--- src/rtl/scan_counter_n_if.sv ---
// Shared command-bus view of the scan counter register block.
// Byte path: addr/data/write; word path: data32/write32 (same addr); read byte: data_out.
// master = command block side, slave = scan_counter_n side; no backpressure, writes are single-cycle strobes.
interface scan_counter_n_if;
    logic [7:0]  addr;
    logic [7:0]  data;
    logic        write;
    logic [31:0] data32;
    logic        write32;
    logic [7:0]  data_out;

    modport master (output addr, data, write, data32, write32, input  data_out);
    modport slave  (input  addr, data, write, data32, write32, output data_out);
endinterface

--- src/rtl/scan_counter_n.sv ---
// Multi-channel gated pulse counter: counts rising edges on count_in during a window opened by start_step.
// Latency: 3 cycles pin edge to count; results/time_out valid together with the result_valid pulse.
// No backpressure: bus writes are one-cycle strobes and are always accepted; reads are combinational.
// Ports: clock50Mhz, key_restart (async active-low), bus (scan_counter_n_if.slave), count_in,
//        start_step/stop_step strobes, busy, result_valid, time_out, signals_out.
// Build option: define SCAN_COUNTER_SAT_EN for saturating channel counters with sticky overflow (STATUS bit2).
module scan_counter_n #(
    parameter int         N_CH   = 4,
    parameter int         CNT_W  = 32,
    parameter int         TIME_W = 32,
    parameter logic [7:0] BASE   = 8'h40
) (
    input  logic              clock50Mhz,
    input  logic              key_restart,
    scan_counter_n_if.slave   bus,
    input  logic [N_CH-1:0]   count_in,
    input  logic              start_step,
    input  logic              stop_step,
    output logic              busy,
    output logic              result_valid,
    output logic [TIME_W-1:0] time_out,
    output logic [CNT_W-1:0]  signals_out
);
    localparam logic [7:0] A_CTRL = BASE;
    localparam logic [7:0] A_SEL  = BASE + 8'd1;
    localparam logic [7:0] A_WIN  = BASE + 8'd2;
    localparam logic [7:0] A_STAT = BASE + 8'd3;
    localparam logic [7:0] A_RES  = BASE + 8'd4;

    typedef enum logic [1:0] {S_IDLE, S_COUNT, S_LATCH} state_t;

    state_t             state_q, state_d;
    logic               en_q, clr_q;
    logic [7:0]         sel_q;
    logic [TIME_W-1:0]  win_q, win_sh_q, time_q, time_res_q;
    logic [CNT_W-1:0]   cnt_q [N_CH];
    logic [CNT_W-1:0]   res_q [N_CH];
    logic [N_CH-1:0]    sync1_q, sync2_q, sync3_q;
    logic [N_CH-1:0]    edge_w, inc_w;
    logic               result_ready_q, result_valid_q;
    logic               start_go, close_win, busy_w, latch_w, ovf_any;
    logic [2:0]         ch_sel;
    logic [CNT_W-1:0]   sig_w;
    logic [31:0]        rd_word;
    logic [7:0]         rd_dat;

    // Register writes. CLR is a one-cycle pulse so latched results clear the cycle after the write.
    always_ff @(posedge clock50Mhz or negedge key_restart) begin
        if (!key_restart) begin
            en_q  <= 1'b0;
            clr_q <= 1'b0;
            sel_q <= '0;
            win_q <= '0;
        end else begin
            clr_q <= bus.write && (bus.addr == A_CTRL) && bus.data[1];
            if (bus.write && (bus.addr == A_CTRL)) en_q  <= bus.data[0];
            if (bus.write && (bus.addr == A_SEL))  sel_q <= bus.data;
            if (bus.write32 && (bus.addr == A_WIN)) win_q <= TIME_W'(bus.data32);
        end
    end

    // 2-FF synchroniser plus one register for edge detection.
    always_ff @(posedge clock50Mhz or negedge key_restart) begin
        if (!key_restart) begin
            sync1_q <= '0;
            sync2_q <= '0;
            sync3_q <= '0;
        end else begin
            sync1_q <= count_in;
            sync2_q <= sync1_q;
            sync3_q <= sync2_q;
        end
    end
    assign edge_w = sync2_q & ~sync3_q;

    assign start_go  = (state_q == S_IDLE) && start_step && en_q && (win_q != '0);
    // Compared against the value shadowed at start so WIN writes only affect the next window.
    assign close_win = (time_q == (win_sh_q - TIME_W'(1))) || stop_step || !en_q;

    always_ff @(posedge clock50Mhz or negedge key_restart) begin
        if (!key_restart) state_q <= S_IDLE;
        else              state_q <= state_d;
    end

    always_comb begin
        state_d = state_q;
        case (state_q)
            S_IDLE:  if (start_go)  state_d = S_COUNT;
            S_COUNT: if (close_win) state_d = S_LATCH;
            S_LATCH: state_d = S_IDLE;
            default: state_d = S_IDLE;
        endcase
    end

    always_comb begin
        busy_w  = (state_q == S_COUNT);
        latch_w = (state_q == S_LATCH);
    end

`ifdef SCAN_COUNTER_SAT_EN
    logic [N_CH-1:0] full_w;
    logic [N_CH-1:0] ovf_q;

    always_comb begin
        full_w = '0;
        inc_w  = '0;
        for (int i = 0; i < N_CH; i++) begin
            full_w[i] = (cnt_q[i] == {CNT_W{1'b1}});
            inc_w[i]  = busy_w && edge_w[i] && !full_w[i];
        end
    end

    // Sticky: an edge that would have wrapped a full counter.
    always_ff @(posedge clock50Mhz or negedge key_restart) begin
        if (!key_restart)            ovf_q <= '0;
        else if (clr_q || start_go)  ovf_q <= '0;
        else if (busy_w)             ovf_q <= ovf_q | (edge_w & full_w);
    end
    assign ovf_any = |ovf_q;
`else
    always_comb begin
        inc_w = '0;
        for (int i = 0; i < N_CH; i++) inc_w[i] = busy_w && edge_w[i];
    end
    assign ovf_any = 1'b0;
`endif

    // Live counters; the cycle the window closes still counts and still advances time.
    always_ff @(posedge clock50Mhz or negedge key_restart) begin
        if (!key_restart) begin
            time_q   <= '0;
            win_sh_q <= '0;
            for (int i = 0; i < N_CH; i++) cnt_q[i] <= '0;
        end else if (start_go) begin
            time_q   <= '0;
            win_sh_q <= win_q;
            for (int i = 0; i < N_CH; i++) cnt_q[i] <= '0;
        end else if (busy_w) begin
            time_q <= time_q + TIME_W'(1);
            for (int i = 0; i < N_CH; i++)
                if (inc_w[i]) cnt_q[i] <= cnt_q[i] + CNT_W'(1);
        end
    end

    // Latched results; a LATCH coinciding with a CLR keeps the fresh results.
    always_ff @(posedge clock50Mhz or negedge key_restart) begin
        if (!key_restart) begin
            time_res_q     <= '0;
            result_ready_q <= 1'b0;
            result_valid_q <= 1'b0;
            for (int i = 0; i < N_CH; i++) res_q[i] <= '0;
        end else begin
            result_valid_q <= latch_w;
            if (clr_q) begin
                time_res_q     <= '0;
                result_ready_q <= 1'b0;
                for (int i = 0; i < N_CH; i++) res_q[i] <= '0;
            end
            if (start_go) result_ready_q <= 1'b0;
            if (latch_w) begin
                time_res_q     <= time_q;
                result_ready_q <= 1'b1;
                for (int i = 0; i < N_CH; i++) res_q[i] <= cnt_q[i];
            end
        end
    end

    // Channel select: out-of-range channel numbers fall back to channel 0.
    always_comb begin
        ch_sel = (int'(sel_q[2:0]) < N_CH) ? sel_q[2:0] : 3'd0;
        sig_w  = '0;
        for (int i = 0; i < N_CH; i++)
            if (ch_sel == 3'(i)) sig_w = res_q[i];
    end

    always_comb begin
        rd_word = 32'(sig_w);
        rd_dat  = 8'h00;
        case (bus.addr)
            A_CTRL: rd_dat = {7'b0, en_q};
            A_SEL:  rd_dat = sel_q;
            A_STAT: rd_dat = {5'b0, ovf_any, result_ready_q, busy_w};
            A_RES: begin
                case (sel_q[7:6])
                    2'd0:    rd_dat = rd_word[7:0];
                    2'd1:    rd_dat = rd_word[15:8];
                    2'd2:    rd_dat = rd_word[23:16];
                    default: rd_dat = rd_word[31:24];
                endcase
            end
            default: rd_dat = 8'h00;
        endcase
    end

    assign bus.data_out  = rd_dat;
    assign busy          = busy_w;
    assign result_valid  = result_valid_q;
    assign time_out      = time_res_q;
    assign signals_out   = sig_w;
endmodule

--- src/flat_wrapper.sv ---
// flat-port wrapper written by rule: the top's interface ports become plain ports
module scan_counter_n_flat 
#(
    parameter int         N_CH   = 4,
    parameter int         CNT_W  = 32,
    parameter int         TIME_W = 32,
    parameter logic [7:0] BASE   = 8'h40
)
  (clock50Mhz, key_restart, count_in, start_step, stop_step, busy, result_valid, time_out, signals_out, bus_addr, bus_data, bus_write, bus_data32, bus_write32, bus_data_out);
  scan_counter_n_if bus_i ();
  input  logic clock50Mhz;
  input  logic key_restart;
  input  logic [N_CH-1:0] count_in;
  input  logic start_step;
  input  logic stop_step;
  output logic busy;
  output logic result_valid;
  output logic [TIME_W-1:0] time_out;
  output logic [CNT_W-1:0] signals_out;
  input wire logic [$bits(bus_i.addr)-1:0] bus_addr;
  input wire logic [$bits(bus_i.data)-1:0] bus_data;
  input wire logic [$bits(bus_i.write)-1:0] bus_write;
  input wire logic [$bits(bus_i.data32)-1:0] bus_data32;
  input wire logic [$bits(bus_i.write32)-1:0] bus_write32;
  output wire logic [$bits(bus_i.data_out)-1:0] bus_data_out;
  assign bus_i.addr = bus_addr;
  assign bus_i.data = bus_data;
  assign bus_i.write = bus_write;
  assign bus_i.data32 = bus_data32;
  assign bus_i.write32 = bus_write32;
  assign bus_data_out = bus_i.data_out;
  scan_counter_n #(.N_CH(N_CH), .CNT_W(CNT_W), .TIME_W(TIME_W), .BASE(BASE)) u_core (.clock50Mhz(clock50Mhz), .key_restart(key_restart), .bus(bus_i), .count_in(count_in), .start_step(start_step), .stop_step(stop_step), .busy(busy), .result_valid(result_valid), .time_out(time_out), .signals_out(signals_out));
endmodule
--- config.mk ---
export PLATFORM = ihp-sg13g2
export DESIGN_NAME = scan_counter_n_flat
export DESIGN_NICKNAME = d
export VERILOG_FILES = /design/src/rtl/scan_counter_n_if.sv /design/src/rtl/scan_counter_n.sv /design/src/flat_wrapper.sv
export SDC_FILE = /design/constraint.sdc
export NUM_CORES = 1
export LEC_CHECK = 0
export BUFFER_PORTS_ARGS = -buffer_cell sg13g2_buf_2
export CORE_ASPECT_RATIO = 0.75
export CORE_UTILIZATION = 46
export DETAILED_ROUTE_END_ITERATION = 10
export GPL_ROUTABILITY_DRIVEN = 0
export PLACE_DENSITY_LB_ADDON = 0.05
export REMOVE_ABC_BUFFERS = 1
export SLEW_MARGIN = 0
export SYNTH_ARGS = -nofsm -noshare
export SYNTH_HDL_FRONTEND = slang
export SYNTH_SLANG_ARGS = --single-unit
--- constraint.sdc ---
create_clock -name clock50Mhz -period 4.6 [get_ports clock50Mhz]
set_input_delay 0.69 -clock clock50Mhz [delete_from_list [all_inputs] [get_ports clock50Mhz]]
set_output_delay 0.69 -clock clock50Mhz [all_outputs]
set_load 0.05 [all_outputs]
**After elaboration in Yosys (flattened, before gate mapping)**

Cells that the tools add are included.

- Input bits: 58
- Word-level logic and storage cells: 100
- Flip-flop bits (word level): 410

- Muxes and demuxes: 25
- Bitwise logic cells: 2
- Magnitude comparators: 1
- Add/subtract/negate cells: 6
- Reduce and logical (&&, ||, !) cells: 30
- Equality and inequality tests: 15

Operators with widths:

| operator | count |
|---|---|
| 2-to-1 mux 128 bit | 4 |
| 2-to-1 mux 32 bit | 12 |
| adder 32 x 1 -> 32 bit, second input constant | 5 |
| == test 8 x 7 -> 1 bit, second input constant | 5 |
| == test 32 bit | 1 |
| one-hot mux 8 bit (4 select lines) | 1 |
| nonzero test 32 bit | 1 |
| subtractor 32 x 1 -> 32 bit, second input constant | 1 |
| one-hot mux 8 bit (3 select lines) | 1 |
| nonzero test 2 bit | 6 |
| logical AND 1 bit | 11 |
| AND reduction 2 bit | 5 |
| == test 3 x 2 -> 1 bit, second input constant | 2 |
| bitwise AND 4 bit | 1 |
| == test 2 x 1 -> 1 bit, second input constant | 2 |
| == test 2 bit, second input constant | 2 |
| logical NOT 2 bit | 2 |
| 2-to-1 mux 2 bit | 2 |
| != test 2 x 1 -> 1 bit, second input constant | 2 |
| NOT 4 bit | 1 |
| one-hot mux 2 bit (2 select lines) | 1 |
| == test 3 x 1 -> 1 bit, second input constant | 1 |
| logical NOT 3 bit | 1 |
| less-than comparator 3 bit, second input constant | 1 |
| 5 further kinds | 8 |

**Longest topological paths before layout**

- Depth in word-level cells: 9
- Depth in mapped cells: 11
- Mapped depth without buffers: 7

**Worst setup path before layout**

OpenSTA, ideal clock, no wires.

- Path type: input -> output
- Start point: input bus_addr[4]
- End point: output bus_data_out[6]
- Cell stages on the path: 8
- Setup slack: 2.309 ns
- Arrival: 1.601 ns
- Path buffers: 1
- Path through: nand2b_1 -> nor4_1 -> nor2b_1 -> nand2_1 -> nor2_1 -> buf_1 -> a22oi_1 -> inv_1

- Longest elaborated chain between the ends: 2

RTL lines:

| item | line | RTL |
|---|---|---|
| start: declaration | flat_wrapper.sv:20 | `input wire logic [$bits(bus_i.addr)-1:0] bus_addr;` |
| == test 8 x 7 -> 1 bit | scan_counter_n.sv:179 | `case (bus.addr)` |
| one-hot mux 8 bit (4 select lines) * | scan_counter_n.sv:179 |  |
| end: declaration | flat_wrapper.sv:25 | `output wire logic [$bits(bus_i.data_out)-1:0] bus_data_out;` |

Mark *: on every way between the ends. The rest lies on a longest branch, timed or not.

**Worst setup path after layout**

- Start point: register u_core.sel_q[1]
- End point: output bus_data_out[5]

- Longest elaborated chain between the ends: 9

RTL lines:

| item | line | RTL |
|---|---|---|
| start: declaration | scan_counter_n.sv:34 | `logic [7:0] sel_q;` |
| start signal: assignment | scan_counter_n.sv:57 | `if (bus.write && (bus.addr == A_SEL)) sel_q <= bus.data;` |
| less-than comparator 3 bit | scan_counter_n.sv:170 | `ch_sel = (int'(sel_q[2:0]) < N_CH) ? sel_q[2:0] : 3'd0;` |
| 2-to-1 mux 3 bit * | scan_counter_n.sv:170 |  |
| logical NOT 3 bit | scan_counter_n.sv:173 | `if (ch_sel == 3'(i)) sig_w = res_q[i];` |
| 2-to-1 mux 32 bit (3 in a row) | scan_counter_n.sv:173 |  |
| 2-to-1 mux 32 bit * | scan_counter_n.sv:173 |  |
| one-hot mux 8 bit (3 select lines) * | scan_counter_n.sv:184 | `case (sel_q[7:6])` |
| one-hot mux 8 bit (4 select lines) * | scan_counter_n.sv:179 |  |

Marked as above.

==> flow_summary_export.csv <==
group,metric,value,unit
outcome,status,"complete, no violations",
cts,cts-root-buf,"buf_16",
flow_run,maxCapViolations,0,
sta,grt_setup_unrepaired,"no",
cts,cts_resized,0,
drt,vias_per_cell,6.45,
floorplan,rows,64,
yosys,synthXorXnorAreaFrac,0.0698,
sta,hold_violations,0,
global_route,grt_max_degree,9,
yosys,synth_area_leaders,"dfrbpq_1 (54%), nand2_1 (5.3%), buf_1 (4.5%)",
global_route,antenna_found_initial,0,
floorplan,dieHeight,281,µm
sta,slew_violations,0,
sta,fin_skew,0.00726,ns
cts,path_clk_slew,0.03,ns
layout,final_util,0.515,
worst_setup_path,cp_slowest_cell,"nor3_1",
layout,nets,2332,
drt,wirelength,73.7,mm
floorplan,pin_count,132,
worst_hold_path,hold_class,"register to register",
yosys,yosysMostFrequentCell,"dfrbpq_1",
sta,max_freq,328,MHz
yosys,yosysTopAreaCell,"dfrbpq_1",
layout,drive_above_1_share,0.0940,
drt,ant_nets,0,
yosys,synthSimpleGateAreaFrac,0.209,
drt,dr_total_vias,14700,
yosys,synth_top_flop_cell,"dfrbpq_1",
worst_setup_path,crit_chain,"inv_1 > nor3_1 > buf_1 > buf_1 > buf_1 > a22oi_1 > nand2_1 > mux4_1 > a22oi_1 > inv_1 > buf_2",
yosys,ys_types,33,
worst_setup_path,crit_path_max_fanout,8,
floorplan,initial_core_util,0.468,
cts,cts_htree_levels,3,
sta,setup_ws,1.55,ns
yosys,synth_mux_area_frac,0.0474,
drt,drt_pass1_iterations,4,
sta,fin_hold_ws,0.191,ns
yosys,ys_seq_area_frac,0.543,
pwr,power_density,310,nW/µm²
yosys,syn_inst,2127,
worst_setup_path,cpMostUsedCell,"buf_1",
drt,drt_iter0_drc,567,
cts,cts_setup_buffers,0,
placed_design,dp_hpwl,57.6,mm
floorplan,fp.dieW,363,µm
placed_design,place_ws,1.78,ns
worst_setup_path,critPathMaxStageDelay,0.35,ns
floorplan,fp.coreArea,79100,µm²
sta,drv_fanout,0,
drt,wl_per_cell,32.4,µm
cts,clock_latency,0.29,ns
global_route,grt_pass1_wl,113,mm
cts,cts_buffer_depth,3,
sta,setup_tns,0,ns
sta,min_period_over_period,0.663,
cts,numClockSinks,410,
yosys,synth_seq_cells,410,
floorplan,dieArea,102000,µm²
worst_setup_path,crit_type,"register to primary output",
cts,numCtsBuffers,61,
pwr,leakage,2630,nW
sta,setup_viol,0,
yosys,synth_common_cells,"dfrbpq_1 (410), nand2_1 (270), buf_1 (228)",
yosys,syn_area,37000,µm²
global_route,grt_use_total,0.0946,
yosys,avgSynthCellArea,17.4,µm²
floorplan,taps,0,
cts,tritoncts,"done",
layout,syn_to_final_growth,10.1,%
global_route,first_global_vias,15800,
worst_setup_path,cp.arrival,2.36,ns
placed_design,numPortBuffers,131,
worst_setup_path,critPathCaptureType,"primary output",
cts,hold_buffers,0,
sta,worstMarginPinSlew,0.826,ns
worst_setup_path,worstPathRequired,3.91,ns
yosys,ys_warn_count,1,
yosys,synth-compound-area-share,0.0720,
sta,relSlewSlack,0.670,
global_route,grt-ovfl-total,0,
drt,drc,0,
layout,antennaDiodeCount,0,
pwr,ir_drop,4.94,mV
yosys,synth_comb_area_leader,"simple AND/OR/NAND/NOR gates",
worst_setup_path,start_kind,"register",
yosys,netlist.area_leader.share,0.543,
sta,period_needed,3.05,ns
==> power by group <==
| part | internal (mW) | switching, mW | total (mW) |
|---|---|---|---|
| clock | 2.08 | 1.08 | 3.16 |
| sequential | 6.39 | 0.813 | 7.20 |
| combinational | 0.924 | 1.36 | 2.29 |
==> flip-flops by register name, summed over array words and instances, names as in the netlist <==
signal / cells
u_core.res_q: 128
u_core.win_sh_q: 32
u_core.time_q: 32
u_core.result_ready_q: 1
u_core.result_valid: 1
u_core.en_q: 1
u_core.clr_q: 1
u_core.sync3_q: 4
u_core.sel_q: 8
u_core.time_out: 32
u_core.sync1_q: 4
u_core.sync2_q: 4
u_core.cnt_q: 128
u_core.win_q: 32
u_core.state_q: 2
==> final timing paths <==
kind                            cells after the start                         endpoint                     startpoint  slack (ns)
worst max-delay path                               11                  bus_data_out[5]    u_core.sel_q[1]$_DFFE_PN0P_        1.55
worst min-delay path                                0      u_core.sync2_q[2]$_DFF_PN0_    u_core.sync1_q[2]$_DFF_PN0_        0.19
worst max register to register                      8     u_core.cnt_q[45]$_DFFE_PN0P_  u_core.state_q[0]$_DFFE_PN0P_        2.07
worst min register to register                      0      u_core.sync2_q[2]$_DFF_PN0_    u_core.sync1_q[2]$_DFF_PN0_        0.19
max in group asynchronous                           6  u_core.time_out[14]$_DFFE_PN0P_                    key_restart        2.71
min in group asynchronous                           1     u_core.res_q[65]$_DFFE_PN0P_                    key_restart        0.67
==> stage by stage <==
stage / power (mW) / cells / area [µm²]
floorplan: 8.69 / 1870 / 35000
global placement: 9.50 / 2211 / 37800
detailed placement: 9.53 / 2211 / 37800
CTS: 12.7 / 2277 / 40800
global route: 13.2 / 2277 / 40800
finish: 12.6 / 2277 / 40800
==> area by class of cell <==
class / instances / area [µm²]
Fill cell: 4450 / 38300
Sequential cell: 410 / 20100
Multi-Input combinational cell: 1423 / 14800
Clock buffer: 66 / 2990
Timing Repair Buffer: 341 / 2720
Inverter: 37 / 201
==> worst max-delay path: cells and delay by family, from the launching register on <==
| family | cells | cell delay (ns) |
|---|---|---|
| compound gates | 2 | 0.19 |
| flops | 1 | 0.20 |
| simple gates | 2 | 0.44 |
| mux | 1 | 0.21 |
| buf+inv | 6 | 1.02 |
==> cells by family after synthesis <==
kind of cell | Yosys count
mux | 88
compound gates | 274
simple gates | 883
xor+xnor | 178
flops | 410
buf+inv | 294
==> cells in the final DEF (no fill, tap or decap) <==
cell,count
dfrbpq_1,410
nand2_1,270
buf_1,208
o21ai_1,182
nor2_1,168
nand2b_1,164
buf_2,133
xor2_1,89
xnor2_1,89
mux2_1,80
a22oi_1,73
buf_16,66
nand3_1,58
nand4_1,48
inv_1,37
nor4_1,28
nor3_1,27
nor2b_1,27
and4_1,22
and2_1,14
or3_1,12
or2_1,11
nor4_2,9
a21oi_1,8
and3_1,8
mux4_1,8
nand3b_1,8
a221oi_1,6
a21o_1,5
nor3_2,5
or4_1,3
nor2b_2,1
==> routing by layer <==
| layer | GRT usage | vias up | wire length [µm] |
|---|---|---|---|
| Metal5 | 0 | - | 9 |
| Metal4 | 0.00140 | 4 | 1020 |
| Metal3 | 0.173 | 175 | 36700 |
| Metal2 | 0.207 | 6817 | 36000 |
| Metal1 | - | 7682 | - |
Power figures use the tool's default switching activity.
